`src/rtl/mem_arbiter_pkg.sv`:
```
// Shared types and constants for the main-memory arbiter and its cache clients.
// Requester ids double as bit positions in the one-hot grant vector.
package mem_arbiter_pkg;
  typedef enum logic [1:0] {IDLE = 2'd0, BUSY = 2'd1, RESP = 2'd2} state_e;
  typedef enum logic [1:0] {REQ_I = 2'd0, REQ_D = 2'd1, REQ_W = 2'd2} req_id_e;

  localparam int DEF_LINE_BITS = 128;
  localparam int DEF_ADDR_BITS = 32;

  function automatic int line_off_bits(input int line_bits);
    return $clog2(line_bits / 8);
  endfunction
endpackage

```
`src/rtl/mem_arbiter_if.sv`:
```
// Single-port memory bus between the arbiter (master) and main memory (slave).
interface mem_arbiter_if #(
  parameter int LINE_BITS = mem_arbiter_pkg::DEF_LINE_BITS,
  parameter int ADDR_BITS = mem_arbiter_pkg::DEF_ADDR_BITS
);
  logic                 mem_valid_o;
  logic                 mem_we_o;
  logic [ADDR_BITS-1:0] mem_addr_o;
  logic [LINE_BITS-1:0] mem_wdata_o;
  logic                 mem_ready_i;
  logic [LINE_BITS-1:0] mem_rdata_i;

  modport master (output mem_valid_o, mem_we_o, mem_addr_o, mem_wdata_o,
                  input  mem_ready_i, mem_rdata_i);
  modport slave  (input  mem_valid_o, mem_we_o, mem_addr_o, mem_wdata_o,
                  output mem_ready_i, mem_rdata_i);
endinterface

```
`src/rtl/mem_arb_select.sv`:
```
// Combinational requester select: W absolute, then D/I ordered by the
// last-served pointer (tie it to 0 for fixed D-over-I priority).
module mem_arb_select
  import mem_arbiter_pkg::*;
(
  input  logic       req_i_i,
  input  logic       req_d_i,
  input  logic       req_w_i,
  input  logic       last_d_i,
  output logic [2:0] gnt_o,
  output logic       gnt_vld_o
);
  always_comb begin
    gnt_o = '0;
    if (req_w_i)                             gnt_o[REQ_W] = 1'b1;
    else if (req_d_i && !(req_i_i && last_d_i)) gnt_o[REQ_D] = 1'b1;
    else if (req_i_i)                        gnt_o[REQ_I] = 1'b1;
    gnt_vld_o = req_i_i | req_d_i | req_w_i;
  end
endmodule

```
`src/rtl/mem_arbiter.sv`:
```
// I/D-cache fill and writeback arbiter onto one memory port, one transaction
// in flight. Define MEM_ARBITER_RR_EN for round-robin between D and I fills.
module mem_arbiter
  import mem_arbiter_pkg::*;
#(
  parameter int LINE_BITS = DEF_LINE_BITS,
  parameter int ADDR_BITS = DEF_ADDR_BITS
) (
  input  logic                 clock,
  input  logic                 reset,
  input  logic                 req_i_i,
  input  logic [ADDR_BITS-1:0] req_i_addr_i,
  input  logic                 req_d_i,
  input  logic [ADDR_BITS-1:0] req_d_addr_i,
  input  logic                 req_w_i,
  input  logic [ADDR_BITS-1:0] req_w_addr_i,
  input  logic [LINE_BITS-1:0] req_w_data_i,
  output logic                 ack_i_o,
  output logic                 ack_d_o,
  output logic                 ack_w_o,
  output logic [LINE_BITS-1:0] fill_data_o,
  output logic                 busy_o,
  mem_arbiter_if.master        mem
);
  localparam int OFF = line_off_bits(LINE_BITS);

  state_e               state_q, state_d;
  req_id_e              id_q, id_d;
  logic [ADDR_BITS-1:0] addr_q, addr_d;
  logic [LINE_BITS-1:0] wdata_q, wdata_d;
  logic [LINE_BITS-1:0] fill_q, fill_d;
  logic [2:0]           gnt;
  logic                 gnt_vld;
  logic                 last_d_q;

  mem_arb_select u_sel (
    .req_i_i  (req_i_i),
    .req_d_i  (req_d_i),
    .req_w_i  (req_w_i),
    .last_d_i (last_d_q),
    .gnt_o    (gnt),
    .gnt_vld_o(gnt_vld)
  );

`ifdef MEM_ARBITER_RR_EN
  // 1 = D served most recently; writebacks leave it alone.
  always_ff @(posedge clock or negedge reset) begin
    if (!reset)                                           last_d_q <= 1'b0;
    else if (state_q == IDLE && gnt_vld && !gnt[REQ_W])   last_d_q <= gnt[REQ_D];
  end
`else
  assign last_d_q = 1'b0;
`endif

  always_comb begin
    state_d = state_q;
    id_d    = id_q;
    addr_d  = addr_q;
    wdata_d = wdata_q;
    fill_d  = fill_q;
    case (state_q)
      IDLE: if (gnt_vld) begin
        state_d = BUSY;
        if (gnt[REQ_W]) begin
          id_d    = REQ_W;
          addr_d  = {req_w_addr_i[ADDR_BITS-1:OFF], {OFF{1'b0}}};
          wdata_d = req_w_data_i;
        end else if (gnt[REQ_D]) begin
          id_d   = REQ_D;
          addr_d = {req_d_addr_i[ADDR_BITS-1:OFF], {OFF{1'b0}}};
        end else begin
          id_d   = REQ_I;
          addr_d = {req_i_addr_i[ADDR_BITS-1:OFF], {OFF{1'b0}}};
        end
      end
      BUSY: if (mem.mem_ready_i) begin
        state_d = RESP;
        if (id_q != REQ_W) fill_d = mem.mem_rdata_i;
      end
      RESP:    state_d = IDLE;
      default: state_d = IDLE;
    endcase
  end

  always_ff @(posedge clock or negedge reset) begin
    if (!reset) begin
      state_q <= IDLE;
      id_q    <= REQ_I;
      addr_q  <= '0;
      wdata_q <= '0;
      fill_q  <= '0;
    end else begin
      state_q <= state_d;
      id_q    <= id_d;
      addr_q  <= addr_d;
      wdata_q <= wdata_d;
      fill_q  <= fill_d;
    end
  end

  assign mem.mem_valid_o = (state_q == BUSY);
  assign mem.mem_we_o    = (state_q == BUSY) && (id_q == REQ_W);
  assign mem.mem_addr_o  = addr_q;
  assign mem.mem_wdata_o = wdata_q;
  assign ack_i_o         = (state_q == RESP) && (id_q == REQ_I);
  assign ack_d_o         = (state_q == RESP) && (id_q == REQ_D);
  assign ack_w_o         = (state_q == RESP) && (id_q == REQ_W);
  assign fill_data_o     = fill_q;
  assign busy_o          = (state_q != IDLE);
endmodule
```
`src/flat_wrapper.sv`:
```
// flat-port wrapper written by rule: the top's interface ports become plain ports
module mem_arbiter_flat import mem_arbiter_pkg::*;
#(
  parameter int LINE_BITS = DEF_LINE_BITS,
  parameter int ADDR_BITS = DEF_ADDR_BITS
)
  (clock, reset, req_i_i, req_i_addr_i, req_d_i, req_d_addr_i, req_w_i, req_w_addr_i, req_w_data_i, ack_i_o, ack_d_o, ack_w_o, fill_data_o, busy_o, mem_mem_valid_o, mem_mem_we_o, mem_mem_addr_o, mem_mem_wdata_o, mem_mem_ready_i, mem_mem_rdata_i);
  mem_arbiter_if #(.LINE_BITS(LINE_BITS), .ADDR_BITS(ADDR_BITS)) mem_i ();
  input  logic clock;
  input  logic reset;
  input  logic req_i_i;
  input  logic [ADDR_BITS-1:0] req_i_addr_i;
  input  logic req_d_i;
  input  logic [ADDR_BITS-1:0] req_d_addr_i;
  input  logic req_w_i;
  input  logic [ADDR_BITS-1:0] req_w_addr_i;
  input  logic [LINE_BITS-1:0] req_w_data_i;
  output logic ack_i_o;
  output logic ack_d_o;
  output logic ack_w_o;
  output logic [LINE_BITS-1:0] fill_data_o;
  output logic busy_o;
  output wire logic [$bits(mem_i.mem_valid_o)-1:0] mem_mem_valid_o;
  output wire logic [$bits(mem_i.mem_we_o)-1:0] mem_mem_we_o;
  output wire logic [$bits(mem_i.mem_addr_o)-1:0] mem_mem_addr_o;
  output wire logic [$bits(mem_i.mem_wdata_o)-1:0] mem_mem_wdata_o;
  input wire logic [$bits(mem_i.mem_ready_i)-1:0] mem_mem_ready_i;
  input wire logic [$bits(mem_i.mem_rdata_i)-1:0] mem_mem_rdata_i;
  assign mem_mem_valid_o = mem_i.mem_valid_o;
  assign mem_mem_we_o = mem_i.mem_we_o;
  assign mem_mem_addr_o = mem_i.mem_addr_o;
  assign mem_mem_wdata_o = mem_i.mem_wdata_o;
  assign mem_i.mem_ready_i = mem_mem_ready_i;
  assign mem_i.mem_rdata_i = mem_mem_rdata_i;
  mem_arbiter #(.LINE_BITS(LINE_BITS), .ADDR_BITS(ADDR_BITS)) u_core (.clock(clock), .reset(reset), .req_i_i(req_i_i), .req_i_addr_i(req_i_addr_i), .req_d_i(req_d_i), .req_d_addr_i(req_d_addr_i), .req_w_i(req_w_i), .req_w_addr_i(req_w_addr_i), .req_w_data_i(req_w_data_i), .ack_i_o(ack_i_o), .ack_d_o(ack_d_o), .ack_w_o(ack_w_o), .fill_data_o(fill_data_o), .busy_o(busy_o), .mem(mem_i));
endmodule
```
`config.mk`:
```
export PLATFORM = asap7
export DESIGN_NAME = mem_arbiter_flat
export DESIGN_NICKNAME = d
export VERILOG_FILES = /design/src/rtl/mem_arbiter_pkg.sv /design/src/rtl/mem_arbiter_if.sv /design/src/rtl/mem_arb_select.sv /design/src/rtl/mem_arbiter.sv /design/src/flat_wrapper.sv
export SDC_FILE = /design/constraint.sdc
export NUM_CORES = 1
export LEC_CHECK = 0
export BUFFER_PORTS_ARGS = -buffer_cell BUFx2_ASAP7_75t_R
export CAP_MARGIN = 10
export CORE_AREA = 1 1 16.8 32.6
export CORNER = TC
export CTS_BUF_LIST = BUFx8_ASAP7_75t_R BUFx16f_ASAP7_75t_R
export DETAILED_ROUTE_END_ITERATION = 10
export DIE_AREA = 0 0 17.8 33.6
export PLACE_DENSITY = 0.68
export SLEW_MARGIN = 20
export SYNTH_ARGS = -nofsm -noshare
export SYNTH_HDL_FRONTEND = slang
export SYNTH_SLANG_ARGS = --single-unit
```
`constraint.sdc`:
```
# times in ps, capacitances in fF
create_clock -name clock -period 300 [get_ports clock]
set_input_delay 15 -clock clock [delete_from_list [all_inputs] [get_ports clock]]
set_output_delay 15 -clock clock [all_outputs]
set_load 0.5 [all_outputs]
```
Word-level counts from Yosys, hierarchy flattened

Index checks and enable logic that the tools add are counted.
W data, S select, Z words.

Flip-flop bits (word level): 292
Output and inout bits: 294

Equal/unequal tests: 7
Muxes and demuxes: 12
Bitwise logic cells: 2
Reductions and logical operators: 11

Operators by type and width:

| cell                 | number |
|---|---|
| $mux W32             | 2 |
| $mux W2              | 4 |
| $reduce_and A3 Y1    | 2 |
| $mux W1              | 5 |
| $eq A2 B1 Y1 const B | 2 |
| $eq A2 B2 Y1 const B | 2 |
| $logic_and A1 B1 Y1  | 4 |
| $logic_not A2 Y1     | 2 |
| $ne A2 B1 Y1 const B | 2 |
| $pmux W2 S2          | 1 |
| $reduce_and A2 Y1    | 2 |
| $ne A2 B2 Y1 const B | 1 |
| $or A1 B1 Y1         | 2 |
| $reduce_bool A2 Y1   | 1 |

Logic depth before layout (Yosys ltp)

Gate-level depths: netlist of run 1.

Depth in word-level cells: 5
Mapped depth: 7
Depth with buffers taken out: 4

Hierarchy

From an unflattened synthesis of run 1, not the netlist that was laid out.

Cell total of the unflattened synthesis: 1348
Area total of the unflattened synthesis: 196.772 um2

Modules (own cells, without submodules):

| module         | times used | cells each | area an instance (um2) |
|---|---|---|---|
| mem_arbiter    | 1          | 1342       | 196.232 |
| mem_arb_select | 1          | 6          | 0.539 |

Worst setup path after synthesis of run 1

OpenSTA, ideal clock, no wires.

Kind: register to register
Start point: reg u_core.state_q[0]
End point: reg u_core.fill_q[107] (netlist: u_core.fill_data_o[107])
Library setup time: 19.0 ps
Data arrival time: 219.0 ps
Data required time: 281.0 ps
Slack: 62.0 ps
Cell stages (with the launch flop): 8
Clock period less this slack: 238.0 ps
Cells stage by stage: DFFASRHQNx1 -> INVx2 -> AND3x1 -> BUFx3 -> AND2x4 -> BUFx6f -> BUFx4f -> AO21x1

Longest elaborated chain between the ends: 2

RTL lines:

| item                        | line              | source |
|---|---|---|
| start: declaration          | mem_arbiter.sv:27 | `state_e state_q, state_d;` |
| start signal: assignment    | mem_arbiter.sv:93 | `state_q <= state_d;` |
| $eq A2 B1 Y1                | mem_arbiter.sv:61 | `case (state_q)` |
| $reduce_and A3 Y1 (no line) | -                 |  |
| end signal: assignment      | mem_arbiter.sv:97 | `fill_q <= fill_d;` |
| end: declaration            | mem_arbiter.sv:31 | `logic [LINE_BITS-1:0] fill_q, fill_d;` |

No other way between the ends.
A chain may end at the register's enable or synchronous reset.

Worst setup path in the final report of run 1

Start point: reg u_core.state_q[0]
End point: reg u_core.fill_q[60] (netlist: u_core.fill_data_o[60])

The elaborated chain is that of the path after synthesis.

==> impl_metrics.yaml, run 1 <==
run_status:
  status: "complete, but fails checks"
  failed_checks: "setup timing"
grt:
  grt_pass1_wl_um: 9150
  use_m3_pct: 24.4
  use_m2_pct: 24.0
  gr-usage-all-layers_pct: 11.8
  grt_max_degree: 92
  grt_use_m4_pct: 6.32
  gr-max-usage-layer: "M3"
  grt_pass1_vias: 17000
  overflow: 0
synth:
  yosys_warnings: 1
  synth_seq_cells: 288
  synth-async-reset-ratio_pct: 100
  synth-main-ff-cell: "DFFASRHQNx1"
  syn_area_um2: 195
  yosysSeqAreaShare_pct: 56.0
  synth_cell_type_count: 26
  syn_inst: 1346
  syn_avg_cell_area_um2: 0.145
clocking:
  cts_tree: "done"
  htree_levels: 1
  cts_buffers: 15
  clockRootBuffer: "BUFx8"
  clk_latency_ps: 83
  clockBufferDepth: 3
  cts.clk_slew.worst_paths_ps: 20
  cts.sinks: 288
floorplan:
  die_h_um: 33.6
  rows: 116
  io_pins: 652
  die_area_um2: 598
  core-area_um2: 494
  start_util_pct: 39.5
  fp.dieW_um: 17.8
setup_path:
  critical_path_arrival_ps: 377
  cp-start-kind: "flop"
  critPathKind: "flop to flop"
  cp-end-kind: "flop"
  crit_fanout: 40
  crit_required_ps: 376
sta:
  setup_viol: 1
  timing.final.crit_share_pct: 100
  worst_slack_ps: -1.19
  worstMarginPinSlew_ps: 135
  finClkSkew_ps: 7.58
  period_needed_ps: 301
  drv_slew: 0
  rsz0062_at_grt: "false"
  fmax_mhz: 3320
  maxSlewHeadroom_pct: 57.7
  finalHoldViolCount: 0
  tns_ps: -1.19
pwr:
  total_power_w: 0.00672
  p_per_area_nw_per_um2: 19900
  ir_worst_vdd_mv: 10.4
  leakagePower_nw: 238
route:
  wl_m4_um: 1150
  vias: 21200
  wl_per_cell_um: 2.04
  drt-total-wl_um: 7200
  drt_iter0_markers: 405
  drc_errors: 0
  drtPass1Iterations: 4
  routed_via_density: 6.02
  ant_nets: 0
  dr_wl_m3_um: 3660
  wl_m2_um: 2080
layout:
  drive_gt1_share_pct: 56.2
  nNetsFinal: 3641
  fillers: 1888
  seqCellArea_um2: 109
  multi_input_area_um2: 63.8
  syn2layout_area_growth_pct: 73.7
  n_antenna_cell: 0
hold_path:
  holdCritPathClass: "primary input to flop"
place:
  dp_hpwl_um: 4400
  globalplace.congestion: 0.582
  io_buffer_count: 635
run:
  maxCapViolations: 0
-- cell usage after synthesis (3+ instances only) --
cell type / n / area (um2)
AOI21x1: 128 / 14.9
AO21x2: 10 / 1.02
BUFx4f: 14 / 1.63
AND4x1: 3 / 0.306
NOR2x1: 129 / 11.3
AO21x1: 302 / 26.4
BUFx2: 35 / 2.55
INVx1: 290 / 12.7
AND2x2: 29 / 2.54
BUFx5: 5 / 0.583
NAND2x1: 3 / 0.262
OA21x2: 28 / 2.86
OA211x2: 27 / 3.15
BUFx3: 33 / 2.89
BUFx6f: 8 / 1.17
DFFASRHQNx1: 288 / 109
-- metal layers --
metal	up-vias	part of all wire [%]
M5	0	4.2
M6	0	0
M7	-	0
M2	10900	29
M4	310	16
M3	2160	51
M1	7773	-
-- path summary, 6_finish.rpt --
kind | startpoint | endpoint | slack, ps | cells after the start
worst max-delay path | u_core.state_q[0] | u_core.fill_data_o[60] | -1 | 7
worst min-delay path | req_w_data_i[4] | u_core.mem.mem_wdata_o[4] | 2 | 5
worst max register to register | u_core.state_q[0] | u_core.fill_data_o[60] | -1 | 7
worst min register to register | u_core.mem.mem_addr_o[4] | u_core.mem.mem_addr_o[4] | 70 | 2
max in group asynchronous | reset | u_core.mem.mem_wdata_o[30] | 229 | 5
min in group asynchronous | reset | u_core.fill_data_o[34] | 9 | 5
-- state kept, by name, summed over array words and instances (netlist names) --
| name | cells |
|---|---|
| u_core.mem.mem_addr_o | 28 |
| u_core.fill_data_o | 128 |
| u_core.mem.mem_wdata_o | 128 |
| u_core.state_q | 2 |
| u_core.id_q | 2 |
-- cell type report --
type	instances	share of cell area [%]
multi-input combinational	668	18.8
tap	232	2.00
tie	292	3.77
clock buffer	16	1.34
clock inverter	7	0.155
inverter	292	3.79
timing repair buffer	1726	37.8
sequential	288	32.3
-- cells by family after synthesis --
logic type | synth area share (%)
AO/OA/AOI/OAI | 25.1
other | 0.0449
flip-flops | 56.0
buffers and inverters | 11.2
AND/OR/NAND/NOR | 7.64
-- through the flow --
stage,instances,hold slack [ps],instance area [um2],setup WS (ps),utilization (%)
final,3521,1.79,338,-1.19,68.5
after global routing,3521,-1.38,338,0.0166,68.5
after CTS,2966,-52.3,298,6.62,60.3
after detailed placement,2447,29.2,257,17.3,51.9
after global placement,2447,29.1,257,20.5,51.9
after floorplan,1636,-6.16,208,62.0,-
-- critical path, stage by stage (launching register included) --
cell	delay [ps]
DFFASRHQNx1	75
INVx2	17
AND3x1	36
BUFx6f	26
BUFx10	29
AOI21x1	23
AO21x1	27
BUFx2	19
-- cells in the final DEF, fill, tap and decap left out, types with 19 or more instances in the layout --
cell         Yosys  routed
AND2x2          29      29
AO21x1         302     302
AOI21x1        128     128
BUFx2           35    1683
BUFx3           33      19
DFFASRHQNx1    288     288
INVx1          290     291
NOR2x1         129     129
OA211x2         27      27
OA21x2          28      28
TIEHIx1          1     288
-- power breakdown --
part	internal (W)	switching [W]
clock network	0.000331	0.000385
registers	0.00194	0.000441
logic	0.00203	0.00160
total	0.00430	0.00242
-- repair_timing --
item,CTS,global route
hold endpoints to repair,386,251
setup buffers,0,1
endpoints found under the setup margin,1,22
pin swaps,0,0
hold buffers,496,554
(Power assumes the default switching activity.)
==> inputs of run 2 (changes only) <==
ABC_AREA = 1   (was not set)
CORE_AREA = 1 1 17.8 34.6   (was 1 1 16.8 32.6)
DIE_AREA = 0 0 18.8 35.6   (was 0 0 17.8 33.6)
PLACE_DENSITY = 0.67   (was 0.68)
==> run 2 against run 1 <==
Against the previous run: the flow now finishes without violations; synthesized area grew 14%; synthesized cell count grew 14%; wire length grew 12%; sequential power shrank 8%; global-route usage is essentially flat; power grew 5.7%; clock skew grew 1.5 ps; clock power grew 10%; via count grew 10%; worst hold slack gained 0.38 ps.
==> impl_metrics.yaml, run 2 <==
synth:
  synth_compound_area_share_pct: 15.0
  yosys-top-cells-count: "291 x INVx1, 288 x DFFASRHQNx1, 213 x NAND2x1"
  synth-main-ff-cell: "DFFASRHQNx1"
  synth_most_common_cell: "INVx1"
  synth_seq_cells: 288
  yosys_warnings: 1
  synth_cell_type_count: 23
  syn_inst: 1541
  syn_area_um2: 222
  yosysTopAreaCellShare_pct: 49.3
  synth-async-reset-ratio_pct: 100
  synth_xor_area_share_pct: 0
  yosys.area.top_type: "DFFASRHQNx1"
  synth.area.top_cells: "DFFASRHQNx1 49%, NAND3x1 9.3%, NAND2x1 8.4%"
  synth_adder_area_share_pct: 0
  synthSimpleGateAreaFrac_pct: 25.4
  synth_comb_area_leader: "simple AND/OR/NAND/NOR gates"
  syn_avg_cell_area_um2: 0.144
  yosysSeqAreaShare_pct: 49.3
setup_path:
  cp-end-kind: "flop"
  worstReg2RegStart: "u_core.id_q[1]"
  crit_start: "u_core.id_q[1]"
  critPathKind: "flop to flop"
  crit_required_ps: 365
  critical_path_arrival_ps: 364
  crit_fanout: 52
  cp-start-kind: "flop"
floorplan:
  fp.dieW_um: 18.8
  rows: 124
  core-area_um2: 560
  start_util_pct: 39.6
  die_area_um2: 669
  die_h_um: 35.6
  io_pins: 652
grt:
  grt_pass1_wl_um: 9970
  gr-usage-all-layers_pct: 11.8
  overflow: 0
  grt_max_degree: 98
  grt_pass1_vias: 17800
route:
  routed_via_density: 6.04
  drc_errors: 0
  wl_m4_um: 1740
  wl_m2_um: 2500
  wl_per_cell_um: 2.10
  drt_iter0_markers: 465
  drtPass1Iterations: 4
  dr_wl_m3_um: 3630
  vias: 23300
  ant_nets: 0
  drt-total-wl_um: 8090
layout:
  nNetsFinal: 3957
  syn2layout_area_growth_pct: 70.1
  postLayoutCoreUtil_pct: 67.3
  n_antenna_cell: 0
  final_common_cell: "BUFx2"
  drive_gt1_share_pct: 53.1
  fin_area_um2: 377
  mostFrequentLayoutCells: "1802 x BUFx2, 293 x INVx1, 288 x DFFASRHQNx1, 288 x TIEHIx1, 213 x NAND2x1"
sta:
  worst_hold_slack_ps: 2.17
  finClkSkew_ps: 9.12
  drv_slew: 0
  period_needed_ps: 298
  tns_ps: 0
  fmax_mhz: 3360
  setup_viol: 0
  worstMarginPinSlew_ps: 135
  maxSlewHeadroom_pct: 57.9
  rsz0062_at_grt: "false"
  finalHoldViolCount: 0
  timing.final.crit_share_pct: 99.3
place:
  dp_hpwl_um: 4820
  io_buffer_count: 635
  placed_area_um2: 285
  globalplace.congestion: 0.605
pwr:
  p_per_area_nw_per_um2: 18800
  leakagePower_nw: 270
  ir_worst_vdd_mv: 7.70
clocking:
  cts_tree: "done"
  clk_latency_ps: 87
  cts_buffers: 16
  cts.clk_slew.worst_paths_ps: 20
  clockBufferDepth: 3
  cts.sinks: 288
  htree_levels: 1
  clockRootBuffer: "BUFx8"
run_status:
  status: "completed"
hold_path:
  hp-start: "req_w_data_i[87]"
  holdCritPathClass: "primary input to flop"
run:
  maxCapViolations: 0
run 2: cells by family (layout without fill, tap and decap cells):
kind of cell           Yosys count  in the layout
other                            2            292
buffers and inverters          399           2176
AOI/OAI and AO/OA              318            318
DFF                            288            288
and+or+nand+nor                534            534
run 2: routing by layer:
layer,up-vias,track usage [%]
M1,8506,-
M2,12100,28.5
M3,2532,20.1
M4,202,8.39
M5,4,2.09
M6,0,0
M7,-,0
run 2: report_power, final:
part           switching (W)  internal, W  total, W
clock network       0.000403     0.000387  0.000790
logic                0.00211      0.00201   0.00412
registers           0.000295      0.00190   0.00219
run 2: worst max-delay path, stage by stage (launching register included):
cell and delay [ps]:
DFFASRHQNx1 73, INVx1 27, AO21x2 33, BUFx10 36
OAI21x1 25, NAND2x1 21, BUFx2 21
run 2: what timing repair did:
| action | in CTS | in global routing |
|---|---|---|
| hold endpoints to repair | 442 | 252 |
| hold buffers | 540 | 629 |
| gates resized for setup | 4 | 7 |
| gates cloned | 1 | 0 |
| setup buffers | 3 | 2 |
| pin swaps | 0 | 1 |
| setup endpoints to repair | 2 | 52 |
run 2: cell type report:
type	instances	area, um2
flip-flops and latches	288	109
tie cells	292	12.8
multi-input cells	852	89.5
well taps	248	7.23
clock buffers	19	5.37
repair buffers	1855	139
inverters	294	13.0
fillers	2385	183
clock inverters	8	0.554
run 2: final timing paths:
path	cells after the start	slack (ps)	endpoint
worst max-delay path	6	2	u_core.fill_data_o[44]
min in group asynchronous	5	5	u_core.mem.mem_addr_o[20]
worst min-delay path	5	2	u_core.mem.mem_wdata_o[87]
worst min register to register	3	66	u_core.fill_data_o[7]
worst max register to register	6	2	u_core.fill_data_o[44]
max in group asynchronous	7	167	u_core.fill_data_o[127]
run 2: stage by stage:
stage	instances	total power (W)	setup slack, ps
final	3856	0.00711	1.96
after global routing	3856	0.00734	0.873
after CTS	3224	0.00659	3.12
after detailed placement	2653	0.00532	29.8
after global placement	2653	0.00529	35.0
after floorplan	1831	0.00433	61.5
==> inputs of run 3 (changes only) <==
clock period = 310 ps   (was 300 ps; I/O delays follow)
==> run 3 against run 2 <==
Against the previous run: sequential power fell by 3%; count of clock-buffer cells in the layout fell by 1; critical endpoint is now u_core.mem.mem_wdata_o[8]; flip-flop and latch count did not move; worst setup slack improved by 4.5 ps; clock skew fell by 1.3 ps; register-to-register slack improved by 5 ps; power fell by 1.8%.
==> impl_metrics.yaml, run 3 (synthesis results as in run 2) <==
layout:
  drive_gt1_share_pct: 53.7
  mostFrequentLayoutCells: "1799 x BUFx2, 292 x INVx1, 288 x DFFASRHQNx1, 288 x TIEHIx1, 213 x NAND2x1"
  n_antenna_cell: 0
  syn2layout_area_growth_pct: 70.9
  seqCellArea_um2: 109
  fillers: 2317
  multi_input_area_um2: 90.5
  final_common_cell: "BUFx2"
  nNetsFinal: 3968
clocking:
  clk_latency_ps: 86
  clockBufferDepth: 3
  cts_buffers: 16
  clockRootBuffer: "BUFx8"
  cts_tree: "done"
  cts.sinks: 288
  cts.clk_slew.worst_paths_ps: 19
  htree_levels: 1
grt:
  gr-usage-all-layers_pct: 11.7
  grt_pass1_wl_um: 9950
  overflow: 0
  grt_max_degree: 109
  grt_pass1_vias: 17900
floorplan:
  fp.dieW_um: 18.8
  rows: 124
  core-area_um2: 560
  die_h_um: 35.6
  die_area_um2: 669
  start_util_pct: 39.6
  io_pins: 652
sta:
  rsz0062_at_grt: "true"
  maxSlewHeadroom_pct: 34.4
  worstMarginPinSlew_ps: 210
  setup_viol: 0
  fmax_mhz: 3290
  worst_slack_ps: 6.46
  period_needed_ps: 304
  tns_ps: 0
  finClkSkew_ps: 7.80
  timing.final.crit_share_pct: 97.9
  drv_slew: 0
  finalHoldViolCount: 0
setup_path:
  critPathKind: "flop to flop"
  worstReg2RegStart: "u_core.state_q[0]"
  crit_start: "u_core.state_q[0]"
  cp-start-kind: "flop"
  crit_fanout: 108
  cp-end-kind: "flop"
  cp_cell_sequence: "BUFx3 > NAND2x2 > NOR2x2 > BUFx24 > NOR2x1 > AO21x1 > BUFx2"
  critical_path_arrival_ps: 369
  crit_required_ps: 375
  crit_path_top_delay_cell: "DFFASRHQNx1"
  slowest_delay_ps: 63
route:
  drc_errors: 0
  drtPass1Iterations: 4
  wl_per_cell_um: 2.07
  drt-total-wl_um: 8000
  drt_iter0_markers: 445
  routed_via_density: 6.04
  ant_nets: 0
  vias: 23400
pwr:
  total_power_w: 0.00698
  p_per_area_nw_per_um2: 18400
  ir_worst_vdd_mv: 7.65
  leakagePower_nw: 272
run:
  maxCapViolations: 0
hold_path:
  holdCritPathClass: "primary input to flop"
  hp-start: "req_w_data_i[64]"
place:
  globalplace.congestion: 0.596
  place_ws_ps: 25.3
  dp_hpwl_um: 4850
  io_buffer_count: 635
run_status:
  status: "completed"
## run 3: cell types whose count changed in the layout (fill, tap and decap cells not counted), moves of 3 or more
cell,change
BUFx3,+17
NOR2x1,-15
NOR2x2,+15
BUFx10,-4
BUFx2,-3
## run 3: metal layers
metal	global-route usage (%)	routed length, um	vias to the layer above
M2	28.2	2450	12100
M6	0	1	0
M4	8.38	1750	201
M7	0	0	-
M5	2.18	208	6
M1	-	-	8527
M3	20.1	3590	2518
## run 3: what timing repair did
action                                  CTS  global route
setup buffers                             3            20
hold buffers                            538           628
cloned                                    1             1
endpoints found under the setup margin    1            91
endpoints found under the hold margin   502           229
gates resized for setup                   3            19
pin swaps                                 0             3
## run 3: area by class of cell
type	instances	share of cell area, %
multi-input combinational	853	23.9
inverter	294	3.42
clock inverter	6	0.204
tap	248	1.91
clock buffer	18	1.37
sequential	288	28.8
tie	292	3.37
timing repair buffer	1865	37.0
## run 3: power breakdown
group / total, W / internal, W / leakage, nW / switching [W]
sequential: 0.00213 / 0.00184 / 49.2 / 0.000293
clock: 0.000760 / 0.000365 / 8.78 / 0.000395
combinational: 0.00408 / 0.00202 / 214 / 0.00207
total: 0.00698 / 0.00422 / 272 / 0.00275
## run 3: path summary, 6_finish.rpt
path | endpoint | slack [ps] | cells after the start
max in group asynchronous | u_core.fill_data_o[8] | 214 | 5
setup reg to reg | u_core.mem.mem_wdata_o[8] | 6 | 7
setup / recovery | u_core.mem.mem_wdata_o[8] | 6 | 7
min in group asynchronous | u_core.mem.mem_addr_o[9] | 9 | 5
hold reg to reg | u_core.fill_data_o[15] | 66 | 3
hold / removal | u_core.mem.mem_wdata_o[64] | 2 | 5
## run 3: through the flow
step	area [um2]	hold WS (ps)	instances	utilization, %
floorplan	234	-5.66	1831	-
global placement	284	30.5	2649	50.7
detailed placement	284	30.0	2649	50.7
CTS	330	-52.4	3215	58.9
global route	379	-2.65	3864	67.6
finish	379	2.19	3864	67.6
## run 3: worst max-delay path: cells and delay by family, from the launching register on
family | cells | cell delay, ps
AOI/OAI and AO/OA | 1 | 22
buffers and inverters | 3 | 83
DFF | 1 | 63
and+or+nand+nor | 3 | 68
